Note: the PDK is modified. The flow below ran on IHP SG13G2 with a modified .lib file, in which the cells' delays, pin capacitances and power were randomly rescaled. The results are therefore not those of the original IHP SG13G2. The other PDK files (.lef, .gds, wire RC) are unchanged.

File: config.mk
export PLATFORM = ihp-sg13g2
export DESIGN_NAME = alu_exec_unit
export DESIGN_NICKNAME = d
export VERILOG_FILES = /design/src/rtl/alu_exec_unit.sv
export SDC_FILE = /design/constraint.sdc
export NUM_CORES = 1
export LEC_CHECK = 0
export ABC_AREA = 1
export BUFFER_PORTS_ARGS = -buffer_cell sg13g2_buf_2
export CAP_MARGIN = 25
export CORE_ASPECT_RATIO = 1.5
export CORE_MARGIN = 24
export CORE_UTILIZATION = 32
export CTS_BUF_LIST = sg13g2_buf_2 sg13g2_buf_4 sg13g2_buf_8
export DETAILED_ROUTE_END_ITERATION = 16
export LIB_FILES = /design/modified/sg13g2_stdcell_typ_1p20V_25C.lib
export PLACE_DENSITY = 0.51
export SLEW_MARGIN = 15
export SYNTH_ARGS = -nofsm -noshare
export SYNTH_HDL_FRONTEND = slang
export SYNTH_SLANG_ARGS = --single-unit
File: constraint.sdc
create_clock -name clk_i -period 4.5 [get_ports clk_i]
set_input_delay 0.675 -clock clk_i [delete_from_list [all_inputs] [get_ports clk_i]]
set_output_delay 0.675 -clock clk_i [all_outputs]
set_load 0.02 [all_outputs]
File: src/rtl/alu_exec_unit.sv
// EX-stage ALU: decodes funct/ALUOp, runs single-cycle ADD/SUB/AND/OR and an
// iterative shift-add MUL, and returns a registered result over valid/ready.
module alu_exec_unit #(
    parameter int WIDTH    = 32,
    parameter int MUL_BITS = 1
) (
    input  logic             clk_i,
    input  logic             rst_i,
    input  logic             valid_i,
    output logic             ready_o,
    input  logic [4:0]       funct_i,
    input  logic [1:0]       ALUOp_i,
    input  logic [WIDTH-1:0] src1_i,
    input  logic [WIDTH-1:0] src2_i,
    output logic             valid_o,
    input  logic             ready_i,
    output logic [WIDTH-1:0] result_o,
    output logic             zero_o,
    output logic [2:0]       op_o,
    output logic             busy_o
);

    // Handshake: a transfer happens on a rising edge where valid and ready are
    // both high; valid_o/result_o/op_o stay stable until ready_i is seen high.

    localparam int STEPS = WIDTH / MUL_BITS;
    localparam int CW    = $clog2(STEPS + 1);

    localparam logic [2:0] OP_ADDI = 3'b000;
    localparam logic [2:0] OP_SUB  = 3'b001;
    localparam logic [2:0] OP_MUL  = 3'b010;
    localparam logic [2:0] OP_AND  = 3'b011;
    localparam logic [2:0] OP_OR   = 3'b100;
    localparam logic [2:0] OP_ADD  = 3'b101;

    typedef enum logic [1:0] {
        S_IDLE = 2'd0,
        S_MUL  = 2'd1,
        S_DONE = 2'd2
    } state_e;

    state_e           state_q, state_d;
    logic [WIDTH-1:0] result_q, result_d;
    logic [2:0]       op_q, op_d;
    logic [WIDTH-1:0] mcand_q, mcand_d;
    logic [WIDTH-1:0] mplier_q, mplier_d;
    logic [WIDTH-1:0] acc_q, acc_d;
    logic [CW-1:0]    cnt_q, cnt_d;

    logic [2:0]       op_dec;
    logic [WIDTH-1:0] alu_res;
    logic [WIDTH-1:0] digit;
    logic [WIDTH-1:0] partial;
    logic             accept;
    logic             unused_funct;

    assign unused_funct = funct_i[2];
    assign accept       = valid_i && ready_o;

    always_comb begin
        op_dec = OP_ADD;
        if (ALUOp_i != 2'b10)  op_dec = OP_ADDI;
        else if (funct_i[4])   op_dec = OP_SUB;
        else if (funct_i[3])   op_dec = OP_MUL;
        else if (funct_i[0])   op_dec = OP_AND;
        else if (funct_i[1])   op_dec = OP_OR;
    end

    always_comb begin
        case (op_dec)
            OP_SUB:  alu_res = src1_i - src2_i;
            OP_AND:  alu_res = src1_i & src2_i;
            OP_OR:   alu_res = src1_i | src2_i;
            default: alu_res = src1_i + src2_i;
        endcase
    end

    // One radix-2^MUL_BITS digit of the multiplier times the shifted multiplicand.
    always_comb begin
        digit                 = '0;
        digit[MUL_BITS-1:0]   = mplier_q[MUL_BITS-1:0];
        partial               = mcand_q * digit;
    end

    // State register
    always_ff @(posedge clk_i) begin
        if (!rst_i) state_q <= S_IDLE;
        else        state_q <= state_d;
    end

    // Next-state logic
    always_comb begin
        state_d = state_q;
        case (state_q)
            S_IDLE: begin
                if (accept) state_d = (op_dec == OP_MUL) ? S_MUL : S_DONE;
            end
            S_MUL: begin
                if (cnt_q == CW'(1)) state_d = S_DONE;
            end
            S_DONE: begin
                if (accept)       state_d = (op_dec == OP_MUL) ? S_MUL : S_DONE;
                else if (ready_i) state_d = S_IDLE;
            end
            default: state_d = S_IDLE;
        endcase
    end

    // State outputs
    always_comb begin
        ready_o = rst_i && ((state_q == S_IDLE) || ((state_q == S_DONE) && ready_i));
        valid_o = (state_q == S_DONE);
        busy_o  = (state_q == S_MUL);
    end

    always_comb begin
        result_d = result_q;
        op_d     = op_q;
        mcand_d  = mcand_q;
        mplier_d = mplier_q;
        acc_d    = acc_q;
        cnt_d    = cnt_q;
        if (accept) begin
            op_d = op_dec;
            if (op_dec == OP_MUL) begin
                acc_d    = '0;
                mcand_d  = src1_i;
                mplier_d = src2_i;
                cnt_d    = CW'(STEPS);
            end else begin
                result_d = alu_res;
            end
        end else if (state_q == S_MUL) begin
            acc_d    = acc_q + partial;
            mcand_d  = mcand_q << MUL_BITS;
            mplier_d = mplier_q >> MUL_BITS;
            cnt_d    = cnt_q - CW'(1);
            if (cnt_q == CW'(1)) result_d = acc_q + partial;
        end
    end

    always_ff @(posedge clk_i) begin
        if (!rst_i) begin
            result_q <= '0;
            op_q     <= '0;
            mcand_q  <= '0;
            mplier_q <= '0;
            acc_q    <= '0;
            cnt_q    <= '0;
        end else begin
            result_q <= result_d;
            op_q     <= op_d;
            mcand_q  <= mcand_d;
            mplier_q <= mplier_d;
            acc_q    <= acc_d;
            cnt_q    <= cnt_d;
        end
    end

    assign result_o = result_q;
    assign zero_o   = (result_q == '0);
    assign op_o     = op_q;

endmodule
File: ihp-sg13g2_excerpts/config.mk
# Excerpt of ihp-sg13g2/config.mk
# The design's config.mk overrides what is set with ?=.
export DONT_USE_CELLS += \
sg13g2_lgcp_1 \
sg13g2_sighold \
sg13g2_slgcp_1 \
sg13g2_dfrbp_2
export IO_PLACER_V ?= Metal2
export IO_PLACER_H ?= Metal3
export CORE_MARGIN ?= 17.5
export PLACE_DENSITY ?= 0.65
export MIN_ROUTING_LAYER    ?= Metal2
export MAX_ROUTING_LAYER    ?= Metal5
File: ihp-sg13g2_excerpts/tech.lef
# Excerpt of ihp-sg13g2/lef/sg13g2_tech.lef
LAYER Metal1
  TYPE ROUTING ;
  DIRECTION HORIZONTAL ;
  PITCH 0.42 ;
  WIDTH 0.16 ;
END Metal1
LAYER Metal2
  TYPE ROUTING ;
  DIRECTION VERTICAL ;
  PITCH 0.48 ;
  WIDTH 0.20 ;
END Metal2
LAYER Metal3
  TYPE ROUTING ;
  DIRECTION HORIZONTAL ;
  PITCH 0.42 ;
  WIDTH 0.20 ;
END Metal3
LAYER Metal4
  TYPE ROUTING ;
  DIRECTION VERTICAL ;
  PITCH 0.48 ;
  WIDTH 0.20 ;
END Metal4
LAYER Metal5
  TYPE ROUTING ;
  DIRECTION HORIZONTAL ;
  PITCH 0.42 ;
  WIDTH 0.20 ;
END Metal5
# Excerpt of ihp-sg13g2/lef/sg13g2_stdcell.lef
SITE CoreSite
  CLASS CORE ;
  SIZE 0.48 BY 3.78 ;
END CoreSite
File: ihp-sg13g2_excerpts/setRC.tcl
# Excerpt of ihp-sg13g2/setRC.tcl
# Resistance in kohm and capacitance in pF, per um of wire. Final timing uses extracted values instead.
set_layer_rc -layer Metal2 -resistance 2.53519E-03 -capacitance 1.69121E-04
set_layer_rc -layer Metal3 -resistance 1.54329E-03 -capacitance 1.82832E-04
set_layer_rc -layer Metal4 -resistance 6.31424E-04 -capacitance 1.66454E-04
set_layer_rc -layer Metal5 -resistance 6.84051E-04 -capacitance 8.57431E-05
set_wire_rc -signal -resistance 2.07259E-03 -capacitance 1.73072E-04
set_wire_rc -clock -resistance 2.48603E-03 -capacitance 1.44812E-04
File: ihp-sg13g2_excerpts/modified/cells.lib
/* modified .lib (not the original values) */
/* Excerpt of the modified library that the flow read. Cells: for some kinds of gate, the type with
   the most total area after synthesis of run 1. Some cells of the worst setup path after layout of
   run 1 are included. Delay tables are given for some arcs of that path, cut to the rows and
   columns near its slews and loads. Where several tables fit an arc's edges, the slowest sets its
   delay; tables that set no delay on this path are left out. The other tables are samples, cut to
   their first index points. Other cells, attributes and tables are omitted. */
/* /design/modified/sg13g2_stdcell_typ_1p20V_25C.lib (modified) */
library (sg13g2_stdcell_typ_1p20V_25C) {
  delay_model : table_lookup;
  capacitive_load_unit (1,pf);
  leakage_power_unit : "1pW";
  time_unit : "1ns";
  voltage_unit : "1V";
  nom_voltage : 1.2;
  power_lut_template (POWER_7x7ds1) {
    variable_1 : input_transition_time;
    variable_2 : total_output_net_capacitance;
  }
  lu_table_template (TIMING_DELAY_7x7ds1) {
    variable_1 : input_net_transition;
    variable_2 : total_output_net_capacitance;
  }
  power_lut_template (passive_POWER_7x1ds1) {
    variable_1 : input_transition_time;
  }
  cell (sg13g2_a21oi_1) {
    area : 9.072;
    cell_leakage_power : 77.8444;
    pin (Y) {
      direction : "output";
      function : "!((A1*A2)+B1)";
      internal_power () {
        related_pin : "B1";
        rise_power (POWER_7x7ds1) {
          index_1 ("0.0186, 0.0966, 0.174");
          index_2 ("0.001, 0.0234, 0.039");
          values ( \
            "0.00293236, 0.00351742, 0.00346345", \
            "0.00285463, 0.00319201, 0.00325482", \
            "0.00305599, 0.00309192, 0.00316972" \
          );
        }
      }
    }
    pin (A1) {
      direction : "input";
      capacitance : 0.00256183;
    }
    pin (A2) {
      direction : "input";
      capacitance : 0.00259207;
    }
    pin (B1) {
      direction : "input";
      capacitance : 0.00244655;
    }
  }
  cell (sg13g2_a221oi_1) {
    area : 14.5152;
    pin (Y) {
      direction : "output";
      function : "!((A1*A2)+(B1*B2)+C1)";
      timing () {
        related_pin : "B2";
        timing_sense : negative_unate;
        timing_type : combinational;
        when : "(A1 * !A2 * B1 * !C1)";
        cell_rise (TIMING_DELAY_7x7ds1) {
          index_1 ("0.0186, 0.0966");
          index_2 ("0.001, 0.0234");
          values ( \
            "0.132023, 0.377487", \
            "0.167608, 0.415236" \
          );
        }
      }
    }
    pin (A1) {
      direction : "input";
      capacitance : 0.00252157;
    }
    pin (A2) {
      direction : "input";
      capacitance : 0.0025521;
    }
    pin (B1) {
      direction : "input";
      capacitance : 0.00248585;
    }
    pin (B2) {
      direction : "input";
      capacitance : 0.0025675;
    }
    pin (C1) {
      direction : "input";
      capacitance : 0.00242752;
    }
  }
  cell (sg13g2_and3_1) {
    area : 12.7008;
    cell_leakage_power : 112.93;
    pin (X) {
      direction : "output";
      function : "(A*B*C)";
      timing () {
        related_pin : "A";
        timing_sense : positive_unate;
        timing_type : combinational;
        cell_rise (TIMING_DELAY_7x7ds1) {
          index_1 ("0.0186, 0.0966");
          index_2 ("0.001, 0.0234");
          values ( \
            "0.145639, 0.268123", \
            "0.197154, 0.320465" \
          );
        }
      }
    }
    pin (A) {
      direction : "input";
      capacitance : 0.00202858;
    }
    pin (B) {
      direction : "input";
      capacitance : 0.00201153;
    }
    pin (C) {
      direction : "input";
      capacitance : 0.00201798;
    }
  }
  cell (sg13g2_buf_1) {
    area : 7.2576;
    cell_leakage_power : 59.5712;
    pin (X) {
      direction : "output";
      function : "A";
    }
    pin (A) {
      direction : "input";
      capacitance : 0.00178808;
    }
  }
  cell (sg13g2_buf_2) {
    area : 9.072;
    pin (X) {
      direction : "output";
      function : "A";
      timing () {
        related_pin : "A";
        timing_sense : positive_unate;
        timing_type : combinational;
        cell_fall (TIMING_DELAY_7x7ds1) {
          index_1 ("0.0186, 0.0966, 0.174");
          index_2 ("0.001, 0.0468, 0.078");
          values ( \
            "0.0702049, 0.140953, 0.181362", \
            "0.111928, 0.184171, 0.224678", \
            "0.139359, 0.213793, 0.254475" \
          );
        }
      }
    }
    pin (A) {
      direction : "input";
      capacitance : 0.00206922;
    }
  }
  cell (sg13g2_dfrbpq_1) {
    area : 48.9888;
    cell_leakage_power : 275.679;
    pin (Q) {
      direction : "output";
      function : "IQ";
      timing () {
        related_pin : "CLK";
        timing_sense : non_unate;
        timing_type : rising_edge;
        cell_rise (TIMING_DELAY_7x7ds1) {
          index_1 ("0.0186, 0.0966, 0.174");
          index_2 ("0.001, 0.0234");
          values ( \
            "0.250099, 0.35449", \
            "0.310213, 0.415523", \
            "0.351283, 0.4564" \
          );
        }
      }
    }
    pin (CLK) {
      direction : "input";
      capacitance : 0.00210496;
      internal_power () {
        rise_power (passive_POWER_7x1ds1) {
          index_1 ("0.0186, 0.0966");
          values ( \
            "0.0128143, 0.0123662" \
          );
        }
      }
    }
    pin (D) {
      direction : "input";
      capacitance : 0.00107891;
    }
    pin (RESET_B) {
      direction : "input";
      capacitance : 0.00386586;
    }
    ff (IQ,IQN) {
      clear : "RESET_B'";
      clocked_on : "CLK";
      next_state : "D";
    }
  }
  cell (sg13g2_inv_1) {
    area : 5.4432;
    cell_leakage_power : 55.4428;
    pin (Y) {
      direction : "output";
      function : "!(A)";
      timing () {
        related_pin : "A";
        timing_sense : negative_unate;
        timing_type : combinational;
        cell_rise (TIMING_DELAY_7x7ds1) {
          index_1 ("0.0186, 0.0966, 0.174");
          index_2 ("0.001, 0.0234, 0.039");
          values ( \
            "0.0396899, 0.163851, 0.247304", \
            "0.0768785, 0.245841, 0.33262", \
            "0.0954564, 0.310788, 0.407687" \
          );
        }
      }
    }
    pin (A) {
      direction : "input";
      capacitance : 0.00217926;
    }
  }
  cell (sg13g2_nand2_1) {
    area : 7.2576;
    cell_leakage_power : 50.3723;
    pin (Y) {
      direction : "output";
      function : "!(A*B)";
    }
    pin (A) {
      direction : "input";
      capacitance : 0.00285707;
    }
    pin (B) {
      direction : "input";
      capacitance : 0.00294834;
    }
  }
  cell (sg13g2_nand2_2) {
    area : 10.8864;
    pin (Y) {
      direction : "output";
      function : "!(A*B)";
      timing () {
        related_pin : "A";
        timing_sense : negative_unate;
        timing_type : combinational;
        cell_fall (TIMING_DELAY_7x7ds1) {
          index_1 ("0.0186, 0.0966, 0.174");
          index_2 ("0.001, 0.0468, 0.078");
          values ( \
            "0.043304, 0.20044, 0.304177", \
            "0.0759162, 0.265021, 0.370018", \
            "0.0943167, 0.321115, 0.432554" \
          );
        }
      }
    }
    pin (A) {
      direction : "input";
      capacitance : 0.0055357;
    }
    pin (B) {
      direction : "input";
      capacitance : 0.005656;
    }
  }
  cell (sg13g2_nor2_1) {
    area : 7.2576;
    cell_leakage_power : 65.5096;
    pin (Y) {
      direction : "output";
      function : "!(A+B)";
      internal_power () {
        related_pin : "B";
        rise_power (POWER_7x7ds1) {
          index_1 ("0.0186, 0.0966");
          index_2 ("0.001, 0.0234");
          values ( \
            "0.0041223, 0.00489333", \
            "0.00396835, 0.00442589" \
          );
        }
      }
    }
    pin (A) {
      direction : "input";
      capacitance : 0.00304068;
    }
    pin (B) {
      direction : "input";
      capacitance : 0.00291906;
    }
  }
  cell (sg13g2_nor2b_2) {
    area : 12.7008;
    pin (Y) {
      direction : "output";
      function : "!(A+!B_N)";
      timing () {
        related_pin : "A";
        timing_sense : negative_unate;
        timing_type : combinational;
        cell_fall (TIMING_DELAY_7x7ds1) {
          index_1 ("0.0966, 0.174");
          index_2 ("0.001, 0.0468");
          values ( \
            "0.0424391, 0.132205", \
            "0.053375, 0.169727" \
          );
        }
      }
    }
    pin (A) {
      direction : "input";
      capacitance : 0.00567165;
    }
    pin (B_N) {
      direction : "input";
      capacitance : 0.00268047;
    }
  }
  cell (sg13g2_nor3_1) {
    area : 9.072;
    pin (Y) {
      direction : "output";
      function : "!(A+B+C)";
      timing () {
        related_pin : "C";
        timing_sense : negative_unate;
        timing_type : combinational;
        cell_fall (TIMING_DELAY_7x7ds1) {
          index_1 ("0.0186, 0.0966");
          index_2 ("0.001, 0.0234, 0.039");
          values ( \
            "0.0257732, 0.0791716, 0.115033", \
            "0.0512173, 0.128998, 0.168131" \
          );
        }
      }
    }
    pin (A) {
      direction : "input";
      capacitance : 0.00301098;
    }
    pin (B) {
      direction : "input";
      capacitance : 0.00302226;
    }
    pin (C) {
      direction : "input";
      capacitance : 0.00289876;
    }
  }
  cell (sg13g2_o21ai_1) {
    area : 9.072;
    cell_leakage_power : 68.3856;
    pin (Y) {
      direction : "output";
      function : "!((A1+A2)*B1)";
      timing () {
        related_pin : "A1";
        timing_sense : negative_unate;
        timing_type : combinational;
        cell_rise (TIMING_DELAY_7x7ds1) {
          index_1 ("0.0186, 0.0966");
          index_2 ("0.001, 0.0234");
          values ( \
            "0.0808782, 0.270589", \
            "0.115371, 0.309799" \
          );
        }
      }
    }
    pin (A1) {
      direction : "input";
      capacitance : 0.00249495;
    }
    pin (A2) {
      direction : "input";
      capacitance : 0.00247204;
    }
    pin (B1) {
      direction : "input";
      capacitance : 0.00237513;
    }
  }
  cell (sg13g2_or2_1) {
    area : 9.072;
    cell_leakage_power : 60.8944;
    pin (X) {
      direction : "output";
      function : "(A+B)";
      timing () {
        related_pin : "A";
        timing_sense : positive_unate;
        timing_type : combinational;
        cell_rise (TIMING_DELAY_7x7ds1) {
          index_1 ("0.0186, 0.0966");
          index_2 ("0.001, 0.0234, 0.039");
          values ( \
            "0.0946961, 0.205533, 0.2785", \
            "0.157131, 0.268847, 0.341904" \
          );
        }
      }
    }
    pin (A) {
      direction : "input";
      capacitance : 0.00207375;
    }
    pin (B) {
      direction : "input";
      capacitance : 0.00192958;
    }
  }
  cell (sg13g2_tiehi) {
    area : 7.2576;
    cell_leakage_power : 37.743;
    pin (L_HI) {
      direction : "output";
      function : "1";
    }
  }
  cell (sg13g2_xnor2_1) {
    area : 14.5152;
    cell_leakage_power : 179.186;
    pin (Y) {
      direction : "output";
      function : "!(A^B)";
      timing () {
        related_pin : "A";
        timing_sense : non_unate;
        timing_type : combinational;
        cell_rise (TIMING_DELAY_7x7ds1) {
          index_1 ("0.0186, 0.0966, 0.174");
          index_2 ("0.001, 0.0234");
          values ( \
            "0.0810502, 0.277758", \
            "0.122087, 0.325689", \
            "0.14758, 0.367087" \
          );
        }
      }
    }
    pin (A) {
      direction : "input";
      capacitance : 0.0037666;
    }
    pin (B) {
      direction : "input";
      capacitance : 0.00340917;
    }
  }
}
(results with the modified .lib)
# Word-level counts from Yosys, hierarchy flattened
# Cells that the tools add are included.
[totals] ff_bits=139
[op_classes] add_sub_neg=4 n_mul=1 n_eq_ne=13 n_mux=28 n_bitwise=2 reduce_logical=11
[ops] operator="2-to-1 mux 32 bit" n=13
[ops] operator="one-hot mux 32 bit (3 select lines)" n=1
[ops] operator="adder 32 bit" n=2
[ops] operator="bitwise AND 32 bit" n=1
[ops] operator="logical NOT 32 bit" n=1
[ops] operator="multiplier 32 x 1 -> 32 bit" n=1
[ops] operator="bitwise OR 32 bit" n=1
[ops] operator="subtractor 32 bit" n=1
[ops] operator="2-to-1 mux 6 bit" n=3
[ops] operator="2-to-1 mux 3 bit" n=4
[ops] operator="2-to-1 mux 2 bit" n=5
[ops] operator="== test 3 x 2 -> 1 bit, second input constant" n=2
[ops] operator="== test 6 x 1 -> 1 bit, second input constant" n=1
[ops] operator="inequality test 2 bit, second input constant" n=3
[ops] operator="one-hot mux 2 bit (3 select lines)" n=1
[ops] operator="AND reduction 3 bit" n=2
[ops] operator="subtractor 6 x 1 -> 6 bit, second input constant" n=1
[ops] operator="inequality test 2 x 1 -> 1 bit, second input constant" n=2
[ops] operator="nonzero test 2 bit" n=2
[ops] operator="== test 3 x 1 -> 1 bit, second input constant" n=1
[ops] operator="== test 3 bit, second input constant" n=1
[ops] operator="logical AND 1 bit" n=3
[ops] operator="inequality test 3 x 1 -> 1 bit, second input constant" n=1
[ops] operator="== test 2 x 1 -> 1 bit, second input constant" n=1
[ops] operator="5 further kinds" n=5

# Logic depth before layout (Yosys ltp)
# Gate-level depths: netlist of run 1.
[logic_depth] word_depth=9 mapped_depth=42 depth_no_buf=42

# Worst setup path after synthesis of run 1
# OpenSTA, ideal clock, no wires.
[synth_path] path_type="input to register" from="input port src2_i[0]" to="register result_q[31], in the netlist result_o[31]" t_arrival_ns=4.151 slack_ns=0.160 cell_stages=32 n_path_buf=1 path_cell_list="buf_8 -> nor3_2 -> nand3_1 -> nor4_2 -> and3_1 -> nand2_2 -> nor4_2 -> and3_2 -> nand2_2 -> nor4_2 -> nand2_2 -> nor4_2 -> nand2_2 -> inv_2 -> a21oi_2 -> a21oi_2 -> a21oi_2 -> xnor2_1 -> nand2_2 -> nor2b_2 -> inv_4 -> nor2b_2 -> nor2b_2 -> nor2b_2 -> nor2b_2 -> nor2b_2 -> nor3_1 -> nor3_2 -> nor2b_2 -> nor2b_2 -> nor2b_2 -> nor2b_2"
[synth_between] elab_chain_len=4 elab_cells_between_ends=5 classes_between="add/sub (2); mux (3)"
[synth_lines] item="start: declaration" line_no="14" rtl="input logic [WIDTH-1:0] src2_i,"
[synth_lines] item="adder 32 bit or subtractor 32 bit (tied branches)" line_no="74, 71"
[synth_lines] item="one-hot mux 32 bit (3 select lines) *" line_no="70" rtl="case (op_dec)"
[synth_lines] item="2-to-1 mux 32 bit *" line_no="125" rtl="if (op_dec == OP_MUL) begin"
[synth_lines] item="2-to-1 mux 32 bit *" line_no="123" rtl="if (accept) begin"
[synth_lines] item="end signal: assignment" line_no="151" rtl="result_q <= result_d;"
[synth_lines] item="end: declaration" line_no="43" rtl="logic [WIDTH-1:0] result_q, result_d;"
# Every way passes the cells marked *; elsewhere a longest branch is shown, timed or not. The select of a mux whose other input is x is not followed.
# A chain may end at the register's enable or synchronous reset.

# Final worst setup path of run 1
[layout_path] from="input port src2_i[0]" to="register result_q[25], in the netlist result_o[25]"
# The elaborated chain is that of the path after synthesis.

# Use of the excerpt's cells after synthesis of run 1
[synth_cells_by_type] lib_cell="dfrbpq_1" n=139 total_area_um2=6809.4
[synth_cells_by_type] lib_cell="nor2_1" n=417 total_area_um2=3026.4
[synth_cells_by_type] lib_cell="nor3_1" n=214 total_area_um2=1941.4
[synth_cells_by_type] lib_cell="a21oi_1" n=117 total_area_um2=1061.4
[synth_cells_by_type] lib_cell="a221oi_1" n=63 total_area_um2=914.5
[synth_cells_by_type] lib_cell="inv_1" n=151 total_area_um2=821.9
[synth_cells_by_type] lib_cell="buf_1" n=66 total_area_um2=479.0
[synth_cells_by_type] lib_cell="xnor2_1" n=32 total_area_um2=464.5
[synth_cells_by_type] lib_cell="o21ai_1" n=51 total_area_um2=462.7
[synth_cells_by_type] lib_cell="nand2_1" n=60 total_area_um2=435.5
[synth_cells_by_type] lib_cell="nor2b_2" n=25 total_area_um2=317.5
[synth_cells_by_type] lib_cell="or2_1" n=19 total_area_um2=172.4
[synth_cells_by_type] lib_cell="and3_1" n=7 total_area_um2=88.9
[synth_cells_by_type] lib_cell="nand2_2" n=5 total_area_um2=54.4
[synth_cells_by_type] lib_cell="buf_2" n=1 total_area_um2=9.1
[synth_cells_by_type] lib_cell="tiehi" n=1 total_area_um2=7.3
[synth_cells_by_type] lib_cell="types not in the excerpt (22)" n=263 total_area_um2=3260.2
[synth_cells_by_type] lib_cell="all cells" n=1631 total_area_um2=20326.4

# Cell delays on the worst setup path of the routed design of run 1
# With extracted wires. A load is pins plus wire; the timer also models wire resistance, so a delay can differ from the table's value at that load.
[layout_path_start] path_type="input to register" input_arrival_ns=0.6750
[layout_path_arcs] lib_cell="buf_16" pins="A -> X" edges="fall -> fall" wire_delay_in_ns=0.0002 input_slew_ns=0.0004 fanout=2 load_pF=0.0119 cell_delay_ns=0.0649 t_out_ns=0.7401
[layout_path_arcs] lib_cell="nor3_2" pins="A -> Y" edges="fall -> rise" wire_delay_in_ns=0.0002 input_slew_ns=0.0203 fanout=2 load_pF=0.0090 cell_delay_ns=0.1144 t_out_ns=0.8547
[layout_path_arcs] lib_cell="nand3_1" pins="A -> Y" edges="rise -> fall" wire_delay_in_ns=0.0001 input_slew_ns=0.0973 fanout=1 load_pF=0.0025 cell_delay_ns=0.1240 t_out_ns=0.9788
[layout_path_arcs] lib_cell="buf_2" pins="A -> X" edges="fall -> fall" wire_delay_in_ns=0.0000 input_slew_ns=0.0929 fanout=2 load_pF=0.0152 cell_delay_ns=0.1322 t_out_ns=1.1110
[layout_path_arcs] lib_cell="nor4_2" pins="D -> Y" edges="fall -> rise" wire_delay_in_ns=0.0003 input_slew_ns=0.0426 fanout=1 load_pF=0.0069 cell_delay_ns=0.1139 t_out_ns=1.2253
[layout_path_arcs] lib_cell="buf_2" pins="A -> X" edges="rise -> rise" wire_delay_in_ns=0.0001 input_slew_ns=0.1280 fanout=2 load_pF=0.0126 cell_delay_ns=0.1398 t_out_ns=1.3651
[layout_path_arcs] lib_cell="and3_1" pins="A -> X" edges="rise -> rise" wire_delay_in_ns=0.0003 input_slew_ns=0.0464 fanout=2 load_pF=0.0132 cell_delay_ns=0.2310 t_out_ns=1.5963
[layout_path_arcs] lib_cell="nand2_2" pins="A -> Y" edges="rise -> fall" wire_delay_in_ns=0.0002 input_slew_ns=0.1135 fanout=2 load_pF=0.0105 cell_delay_ns=0.1207 t_out_ns=1.7173
[layout_path_arcs] lib_cell="nor4_2" pins="D -> Y" edges="fall -> rise" wire_delay_in_ns=0.0001 input_slew_ns=0.0887 fanout=2 load_pF=0.0090 cell_delay_ns=0.1431 t_out_ns=1.8605
[layout_path_arcs] lib_cell="and3_2" pins="C -> X" edges="rise -> rise" wire_delay_in_ns=0.0002 input_slew_ns=0.1497 fanout=2 load_pF=0.0131 cell_delay_ns=0.3151 t_out_ns=2.1757
[layout_path_arcs] lib_cell="nand2_2" pins="A -> Y" edges="rise -> fall" wire_delay_in_ns=0.0002 input_slew_ns=0.0884 fanout=3 load_pF=0.0211 cell_delay_ns=0.1536 t_out_ns=2.3296
[layout_path_arcs] lib_cell="buf_1" pins="A -> X" edges="fall -> fall" wire_delay_in_ns=0.0002 input_slew_ns=0.1307 fanout=1 load_pF=0.0061 cell_delay_ns=0.1235 t_out_ns=2.4532
[layout_path_arcs] lib_cell="(+10 left out)"
[layout_path_arcs] lib_cell="nor3_2" pins="A -> Y" edges="fall -> rise" wire_delay_in_ns=0.0002 input_slew_ns=0.0424 fanout=2 load_pF=0.0098 cell_delay_ns=0.1262 t_out_ns=3.5184
[layout_path_arcs] lib_cell="nor2b_2" pins="A -> Y" edges="rise -> fall" wire_delay_in_ns=0.0001 input_slew_ns=0.1062 fanout=2 load_pF=0.0122 cell_delay_ns=0.0665 t_out_ns=3.5850
[layout_path_arcs] lib_cell="nor3_2" pins="A -> Y" edges="fall -> rise" wire_delay_in_ns=0.0002 input_slew_ns=0.0443 fanout=2 load_pF=0.0100 cell_delay_ns=0.1278 t_out_ns=3.7130
[layout_path_arcs] lib_cell="nor2b_2" pins="A -> Y" edges="rise -> fall" wire_delay_in_ns=0.0000 input_slew_ns=0.1081 fanout=2 load_pF=0.0139 cell_delay_ns=0.0704 t_out_ns=3.7835
[layout_path_arcs] lib_cell="buf_1" pins="A -> X" edges="fall -> fall" wire_delay_in_ns=0.0001 input_slew_ns=0.0476 fanout=1 load_pF=0.0035 cell_delay_ns=0.0817 t_out_ns=3.8653
[layout_path_arcs] lib_cell="buf_1" pins="A -> X" edges="fall -> fall" wire_delay_in_ns=0.0000 input_slew_ns=0.0252 fanout=2 load_pF=0.0074 cell_delay_ns=0.0819 t_out_ns=3.9473
[layout_path_arcs] lib_cell="nor3_1" pins="C -> Y" edges="fall -> rise" wire_delay_in_ns=0.0000 input_slew_ns=0.0369 fanout=1 load_pF=0.0036 cell_delay_ns=0.0913 t_out_ns=4.0386
[layout_path_arcs] lib_cell="nor2_1" pins="B -> Y" edges="rise -> fall" wire_delay_in_ns=0.0000 input_slew_ns=0.0946 fanout=1 load_pF=0.0049 cell_delay_ns=0.0604 t_out_ns=4.0991
[layout_path_arcs] lib_cell="a221oi_1" pins="B2 -> Y" edges="fall -> rise" wire_delay_in_ns=0.0000 input_slew_ns=0.0662 fanout=1 load_pF=0.0061 cell_delay_ns=0.2101 t_out_ns=4.3092
[layout_path_arcs] lib_cell="buf_2" pins="A -> X" edges="rise -> rise" wire_delay_in_ns=0.0001 input_slew_ns=0.1765 fanout=1 load_pF=0.0155 cell_delay_ns=0.1624 t_out_ns=4.4717
[layout_path_arcs] lib_cell="nor3_1" pins="C -> Y" edges="rise -> fall" wire_delay_in_ns=0.0005 input_slew_ns=0.0544 fanout=1 load_pF=0.0040 cell_delay_ns=0.0462 t_out_ns=4.5184
[layout_path_arcs] lib_cell="nor3_1" pins="C -> Y" edges="fall -> rise" wire_delay_in_ns=0.0000 input_slew_ns=0.0699 fanout=1 load_pF=0.0015 cell_delay_ns=0.0822 t_out_ns=4.6007
[layout_path_end] t_arrival_ns=4.6007 required_time_ns=4.6369 slack_ns=0.0362

(results with the modified .lib)
==> out/qor.log, run 1 <==
[status] outcome finished with violations
[status] failing checks max-fanout violations
[grt] pin count of the biggest net entering global routing 17
[worst_setup_path] WP buf/inv 9
[grt] initial antenna violation count 0
[placement] total of buffers placed on input and output ports 112
[finish] Inserted Diodes 0
[finish] number of standard cells in the final layout excluding fillers 2197
[pwr] Net Sw Frac 0.152
[worst_setup_path] category of cells accounting for the largest share of critical-path delay simple AND/OR/NAND/NOR gates
[clocking] Clock Tree Root sg13g2_buf_8
[flow_run] number of max-cap violations 0
[grt] overflow left after global routing 0
[placement] detailed-placement wirelength estimate 41200 um
[synth] number of register bits inferred by synthesis 139
[min_path] number of instances on the worst hold path 2
[timing] actual slew at the worst max-slew pin 465 ps
[clocking] clock tree from TritonCTS done
[placement] Post-Place Cell Area 0.0236 sq mm
[placement] placed cell count 2097
[min_path] min-delay worst type register to register
[timing] setup violation total in the final timing report 0
[timing] setup tns final 0 ps
[floorplan] initial core utilization 0.323
[clocking] clock transition at the registers of the reported paths 30 ps
[synth] Syn Std Cell Area 0.0203 sq mm
[finish] fraction of final layout cells sized beyond drive strength 1 0.162
[floorplan] width of the die 254 um
[worst_setup_path] kind of end point of the critical path register
[timing] Worst slew margin 0.815
[timing] upper clock frequency limit 224 MHz
[clocking] source-to-sink clock delay at the later pin of the worst-skew pair 350 ps
[worst_setup_path] startpoint kind of the worst setup timing path input pin
[pwr] P_int 3680 uW
[timing] PnR worst setup slack 36.2 ps
[worst_setup_path] path length in cells of the critical path 34
[worst_setup_path] Max FO, Critical Path 3
[route] Routed Metal2 length 26700 um
[route] routed length on Metal4 897 um
[floorplan] tap cells 0
[pwr] worst vdd ir 5630 uV
[finish] net count of the finished layout 2263
[placement] final weighted congestion in routability-driven placement 0.509
[worst_setup_path] data required time at the worst endpoint 4640 ps
[floorplan] Placement Rows 81
[worst_setup_path] Worst Setup Path Type input pin to register
[clocking] number of H-tree levels 5
[timing] max-fanout violation count 1
[pwr] net load switching power 661 uW
[timing] Period minus WS final 4460 ps
[worst_setup_path] worst-case register-to-register setup slack 270 ps
[synth] average cell area after synthesis 12.5 sq um
[floorplan] Core Area 0.0629 sq mm
[route] detailed-route wire length 50100 um
[pwr] LEAKAGE 1.57 uW
[route] Metal3 WL 22500 um
[route] First DRT Iteration DRCs 545
[floorplan] Total Die Area 0.0905 sq mm
[route] total vias in the final route 11700
[pwr] register share of total power 0.465
[grt] wire length of the first global-routing pass 77100 um
[worst_setup_path] delay of the slowest cell on the worst path 320 ps
[route] post-detailed-route DRC marker count 0
[synth] number of warnings reported in the yosys synthesis log 1
[finish] total non-filler cell area in the finished layout 0.0255 sq mm
[synth] Synth cell types 38
[route] number of nets with antenna violations after detailed routing 0
[clocking] number of buffers inserted for hold repair after clock tree synthesis 0
[timing] share of the cycle needed by the critical path after routing 0.992
[timing] final number of max-transition violations 0
[pwr] combinational cell fraction of total power 0.152
[route] mean routed wirelength per cell 22.8 um
[timing] RSZ-0062 raised after global routing true
[worst_setup_path] worst-path cell with the longest stage delay sg13g2_and3_2
[route] vias per std cell 5.31
[synth] synthesized netlist cell count 1631
[timing] endpoints failing hold 0
[floorplan] DIE HEIGHT 357 um
[clocking] Num CTS Buffers 49
[grt] via count of the first global-routing pass 11800
[worst_setup_path] WP data arrival 4600 ps
[clocking] maximum clock insertion buffer count 3
[grt] GRT Resource Usage Total 0.0729
[worst_setup_path] number of cells on the worst reg-to-reg path 38
[timing] Fin Clk Skew 12.6 ps
[pwr] part of the power in the clock network 0.383
[placement] pre-CTS setup slack -437 ps
[route] drt first pass iters 6
[pwr] power per standard cell area 170 mW/mm^2
[floorplan] top-level port count 114
[synth] sequential share of the synthesized area 0.335
[clocking] TritonCTS Sinks 139
[finish] area added between synthesis and finish 25.5%
[Yosys cell counts]
cell	n	share of area
sg13g2_buf_8	12	0.014
sg13g2_dfrbpq_1	139	0.34
sg13g2_nand2_1	60	0.021
sg13g2_nor2b_2	25	0.016
sg13g2_nor3_2	42	0.034
sg13g2_o21ai_1	51	0.023
sg13g2_nor3_1	214	0.096
sg13g2_xor2_1	2	0.0014
sg13g2_inv_4	4	0.0021
sg13g2_nand4_1	3	0.0016
sg13g2_and3_2	1	0.00062
sg13g2_nor2_1	417	0.15
sg13g2_nor2b_1	90	0.040
sg13g2_buf_2	1	0.00045
sg13g2_xnor2_1	32	0.023
sg13g2_or2_1	19	0.0085
sg13g2_inv_1	151	0.040
sg13g2_nor4_1	9	0.0048
sg13g2_a22oi_1	8	0.0043
sg13g2_nor4_2	4	0.0043
sg13g2_nand3_1	9	0.0040
sg13g2_and3_1	7	0.0044
sg13g2_and2_1	1	0.00045
sg13g2_tiehi	1	0.00036
sg13g2_inv_2	10	0.0036
sg13g2_inv_8	2	0.0018
sg13g2_a21o_1	2	0.0012
sg13g2_buf_1	66	0.024
sg13g2_a21oi_2	6	0.0043
sg13g2_nor2_2	3	0.0016
sg13g2_nand2b_1	17	0.0076
sg13g2_a21oi_1	117	0.052
sg13g2_buf_16	3	0.0067
sg13g2_nand3b_1	26	0.016
sg13g2_or2_2	3	0.0016
sg13g2_buf_4	6	0.0043
sg13g2_a221oi_1	63	0.045
sg13g2_nand2_2	5	0.0027
[path summary, 6_finish.rpt]
path,startpoint,to
worst min-delay path,acc_q[14],acc_q[14]
worst min register to register,acc_q[14],acc_q[14]
worst max-delay path,src2_i[0],result_o[25]
worst max register to register,mplier_q[0],result_o[31]
[tightest hold or removal path, stage by stage (launching register included)]
cell             delay [ps]
sg13g2_dfrbpq_1         280
sg13g2_nor2_1            70
sg13g2_nor3_1            50
[logic make-up after synthesis]
| kind of cell | count (synthesis) | synth area share |
|---|---|---|
| AND/OR/NAND/NOR | 955 | 0.414 |
| XOR/XNOR | 34 | 0.0243 |
| buffers and inverters | 255 | 0.0969 |
| other | 1 | 0.000357 |
| flip-flops | 139 | 0.335 |
| AO/OA/AOI/OAI | 247 | 0.130 |
[sequential cells by signal, indices dropped and copies added (netlist names)]
signal    flops
mcand_q      32
result_o     32
acc_q        32
op_o          3
mplier_q     32
state_q       2
cnt_q         6
[final cells by class]
cell class / count / area (sq um)
repair buffers: 456 / 3610
flip-flops and latches: 139 / 6810
multi-input cells: 1236 / 11900
tie cells: 139 / 1010
inverters: 167 / 985
fillers: 4199 / 37400
clock inverters: 11 / 59.9
clock buffers: 49 / 1160
[cell usage in the layout (no fill, tap or decap), types with 3 or more instances in the layout]
cell and count:
sg13g2_inv_1 156, sg13g2_nor3_2 68, sg13g2_inv_2 16, sg13g2_nand2_1 57, sg13g2_a22oi_1 8, sg13g2_or2_1 19, sg13g2_or2_2 3, sg13g2_and3_1 7
sg13g2_a21oi_2 11, sg13g2_nor2_2 10, sg13g2_nor4_1 9, sg13g2_nand4_1 3, sg13g2_buf_8 50, sg13g2_nand3_1 9, sg13g2_xnor2_1 32, sg13g2_nand2_2 8
sg13g2_nand3b_1 26, sg13g2_dfrbpq_1 138, sg13g2_tiehi 139, sg13g2_nor2_1 410, sg13g2_buf_2 126, sg13g2_nor2b_2 49, sg13g2_buf_1 326, sg13g2_nor2b_1 66
sg13g2_a21oi_1 112, sg13g2_o21ai_1 51, sg13g2_nand2b_1 17, sg13g2_nor3_1 188, sg13g2_nor4_2 4, sg13g2_a221oi_1 63, sg13g2_inv_4 4
[what timing repair did]
item	4_1_cts	5_1_grt
gates resized for setup	4	76
endpoints found under the setup margin	5	14
pin swaps	0	40
setup buffers	6	34
[per-layer routing]
metal | up-vias | track usage | share of wire
Metal4 | 2 | 0 | 0.018
Metal2 | 4976 | 0.176 | 0.53
Metal5 | - | 0 | 0.00022
Metal1 | 6532 | - | -
Metal3 | 161 | 0.121 | 0.45
[power groups by stage]
stage               Combinational (uW)  Sequential [uW]  Clock (uW)
floorplan                          399             2040           0
global placement                   614             2040           0
detailed placement                 619             2040           0
CTS                                622             2020        1680
global route                       726             2020        1740
finish                             659             2020        1660
[through the flow]
stage,hold WS (ps),utilization,power [uW]
finish,452,0.406,4340
global route,475,0.406,4490
CTS,452,0.395,4320
detailed placement,438,0.375,2660
global placement,434,0.375,2650
floorplan,419,-,2440
Note: power is estimated with default switching activity, not from simulation.
==> run 2: changes to the inputs <==
Settings changed: CORE_MARGIN 24 to default.
(results with the modified .lib)
==> run 2 against run 1 <==
The flow still finishes with violations (max-fanout violations). Die area decreased by 8.6%. Via count increased by 0.13%. Combinational power decreased by 2%. Utilization decreased by 0.29 points. Final cell count decreased by 0.77%. Clock-buffer cell count unchanged. Power decreased by 0.28%. Fmax decreased by 0.37%. Critical endpoint is now result_o[30]. Largest power group unchanged.
==> out/qor.log, run 2 (synthesis results as in run 1) <==
[floorplan] initial core utilization 0.323
[pwr] Net Sw Frac 0.152
[grt] pin count of the biggest net entering global routing 17
[route] total vias in the final route 11700
[timing] setup violation total in the final timing report 0
[route] First DRT Iteration DRCs 575
[clocking] number of H-tree levels 5
[worst_setup_path] startpoint kind of the worst setup timing path input pin
[timing] share of the cycle needed by the critical path after routing 0.996
[finish] fraction of final layout cells sized beyond drive strength 1 0.156
[pwr] LEAKAGE 1.57 uW
[grt] initial antenna violation count 0
[floorplan] width of the die 241 um
[placement] placed cell count 2089
[worst_setup_path] crit-path most repeated cell sg13g2_nor2b_2
[placement] final weighted congestion in routability-driven placement 0.484
[status] outcome finished with violations
[min_path] min-delay worst type register to register
[placement] pre-CTS setup slack -496 ps
[route] number of nets with antenna violations after detailed routing 0
[flow_run] number of max-cap violations 0
[floorplan] tap cells 0
[timing] PnR worst setup slack 19.8 ps
[timing] RSZ-0062 raised after global routing true
[route] detailed-route wire length 50200 um
[timing] Worst slew margin 0.787
[timing] upper clock frequency limit 223 MHz
[worst_setup_path] kind of end point of the critical path register
[timing] final number of max-transition violations 0
[floorplan] DIE HEIGHT 344 um
[worst_setup_path] worst-path cell with the longest stage delay sg13g2_and3_2
[timing] Period minus WS final 4480 ps
[route] post-detailed-route DRC marker count 0
[timing] actual slew at the worst max-slew pin 535 ps
[status] failing checks max-fanout violations
[finish] commonest cells after routing, fill and taps aside sg13g2_nor2_1 (409), sg13g2_buf_1 (316), sg13g2_nor3_1 (191)
[pwr] P_int 3670 uW
[grt] via count of the first global-routing pass 11700
[route] drt first pass iters 4
[clocking] maximum clock insertion buffer count 3
[timing] max-fanout violation count 1
[pwr] combinational cell fraction of total power 0.150
[grt] GRT Resource Usage Total 0.0810
[clocking] source-to-sink clock delay at the later pin of the worst-skew pair 350 ps
[clocking] Num CTS Buffers 49
[floorplan] Placement Rows 81
[clocking] Clock Tree Root sg13g2_buf_8
[finish] Inserted Diodes 0
[placement] total of buffers placed on input and output ports 112
[clocking] number of buffers inserted for hold repair after clock tree synthesis 0
[timing] Fin Clk Skew 10.9 ps
[pwr] net load switching power 657 uW
[worst_setup_path] WP data arrival 4640 ps
[route] mean routed wirelength per cell 23.0 um
[worst_setup_path] Max FO, Critical Path 3
[clocking] TritonCTS Sinks 139
[route] vias per std cell 5.36
[finish] area added between synthesis and finish 24.6%
[worst_setup_path] Worst Setup Path Type input pin to register
[finish] most frequent standard cell in the layout excluding fill and tap cells sg13g2_nor2_1
[floorplan] Total Die Area 0.0828 sq mm
[pwr] register share of total power 0.467
[worst_setup_path] data required time at the worst endpoint 4660 ps
[grt] overflow left after global routing 0
[pwr] part of the power in the clock network 0.383
[finish] number of standard cells in the final layout excluding fillers 2180
[pwr] power per standard cell area 171 mW/mm^2
[finish] final core area utilization 0.403
[pwr] worst vdd ir 5010 uV
[placement] detailed-placement wirelength estimate 41800 um
[finish] net count of the finished layout 2246
[clocking] clock tree from TritonCTS done
[clocking] clock transition at the registers of the reported paths 30 ps
[floorplan] top-level port count 114
[grt] wire length of the first global-routing pass 77600 um
[timing] endpoints failing hold 0
[worst_setup_path] delay of the slowest cell on the worst path 330 ps
[floorplan] Core Area 0.0629 sq mm
==> run 2: path summary, 6_finish.rpt <==
kind,start,end,slack (ps),depth (start not counted)
worst max-delay path,src2_i[0],result_o[30],20,36
worst min-delay path,mplier_q[1],mplier_q[1],450,2
worst max register to register,mplier_q[0],result_o[30],250,36
worst min register to register,mplier_q[1],mplier_q[1],450,2
==> run 2: critical path, delay by kind of cell <==
kind / cells / cell delay, ps
xor+xnor: 1 / 170
buf+inv: 4 / 430
simple gates: 31 / 3350
==> run 2: what timing repair did <==
action                                  4_1_cts  5_1_grt
gates cloned                                  0        0
pin swaps                                     1       33
resized for setup                             8       65
endpoints found under the setup margin        6       13
setup buffers                                 5       31
==> run 2: routing by layer <==
| layer | routed length, um | global-route usage | vias up |
|---|---|---|---|
| Metal5 | 0 | 0 | - |
| Metal4 | 1270 | 0.000263 | 0 |
| Metal3 | 21300 | 0.126 | 204 |
| Metal2 | 27600 | 0.205 | 4987 |
| Metal1 | - | - | 6495 |
==> run 2: stage by stage <==
step / hold WS, ps / instance area, sq um / total power (uW) / setup TNS (ps)
2_1_floorplan: 419 / 21300 / 2440 / 0
3_3_place_gp: 436 / 23500 / 2650 / -2650
3_5_place_dp: 439 / 23500 / 2650 / -2980
4_1_cts: 453 / 24800 / 4320 / -8.94
5_1_grt: 476 / 25300 / 4480 / -1970
6_report: 453 / 25300 / 4330 / 0
==> run 2: power groups by stage <==
stage               clock (uW)  combinational (uW)  sequential [uW]
global placement             0                 608             2040
detailed placement           0                 614             2040
finish                    1660                 649             2020
global route              1740                 715             2020
floorplan                    0                 399             2040
CTS                       1680                 620             2020
==> run 2: area by class of cell <==
cell class                      count  area, sq um
Fill cell                        4247        37600
Inverter                          167          982
Sequential cell                   139         6810
Clock buffer                       49         1160
Multi-Input combinational cell   1236        11800
Tie cell                          139         1010
Timing Repair Buffer              439         3470
Clock inverter                     11         59.9
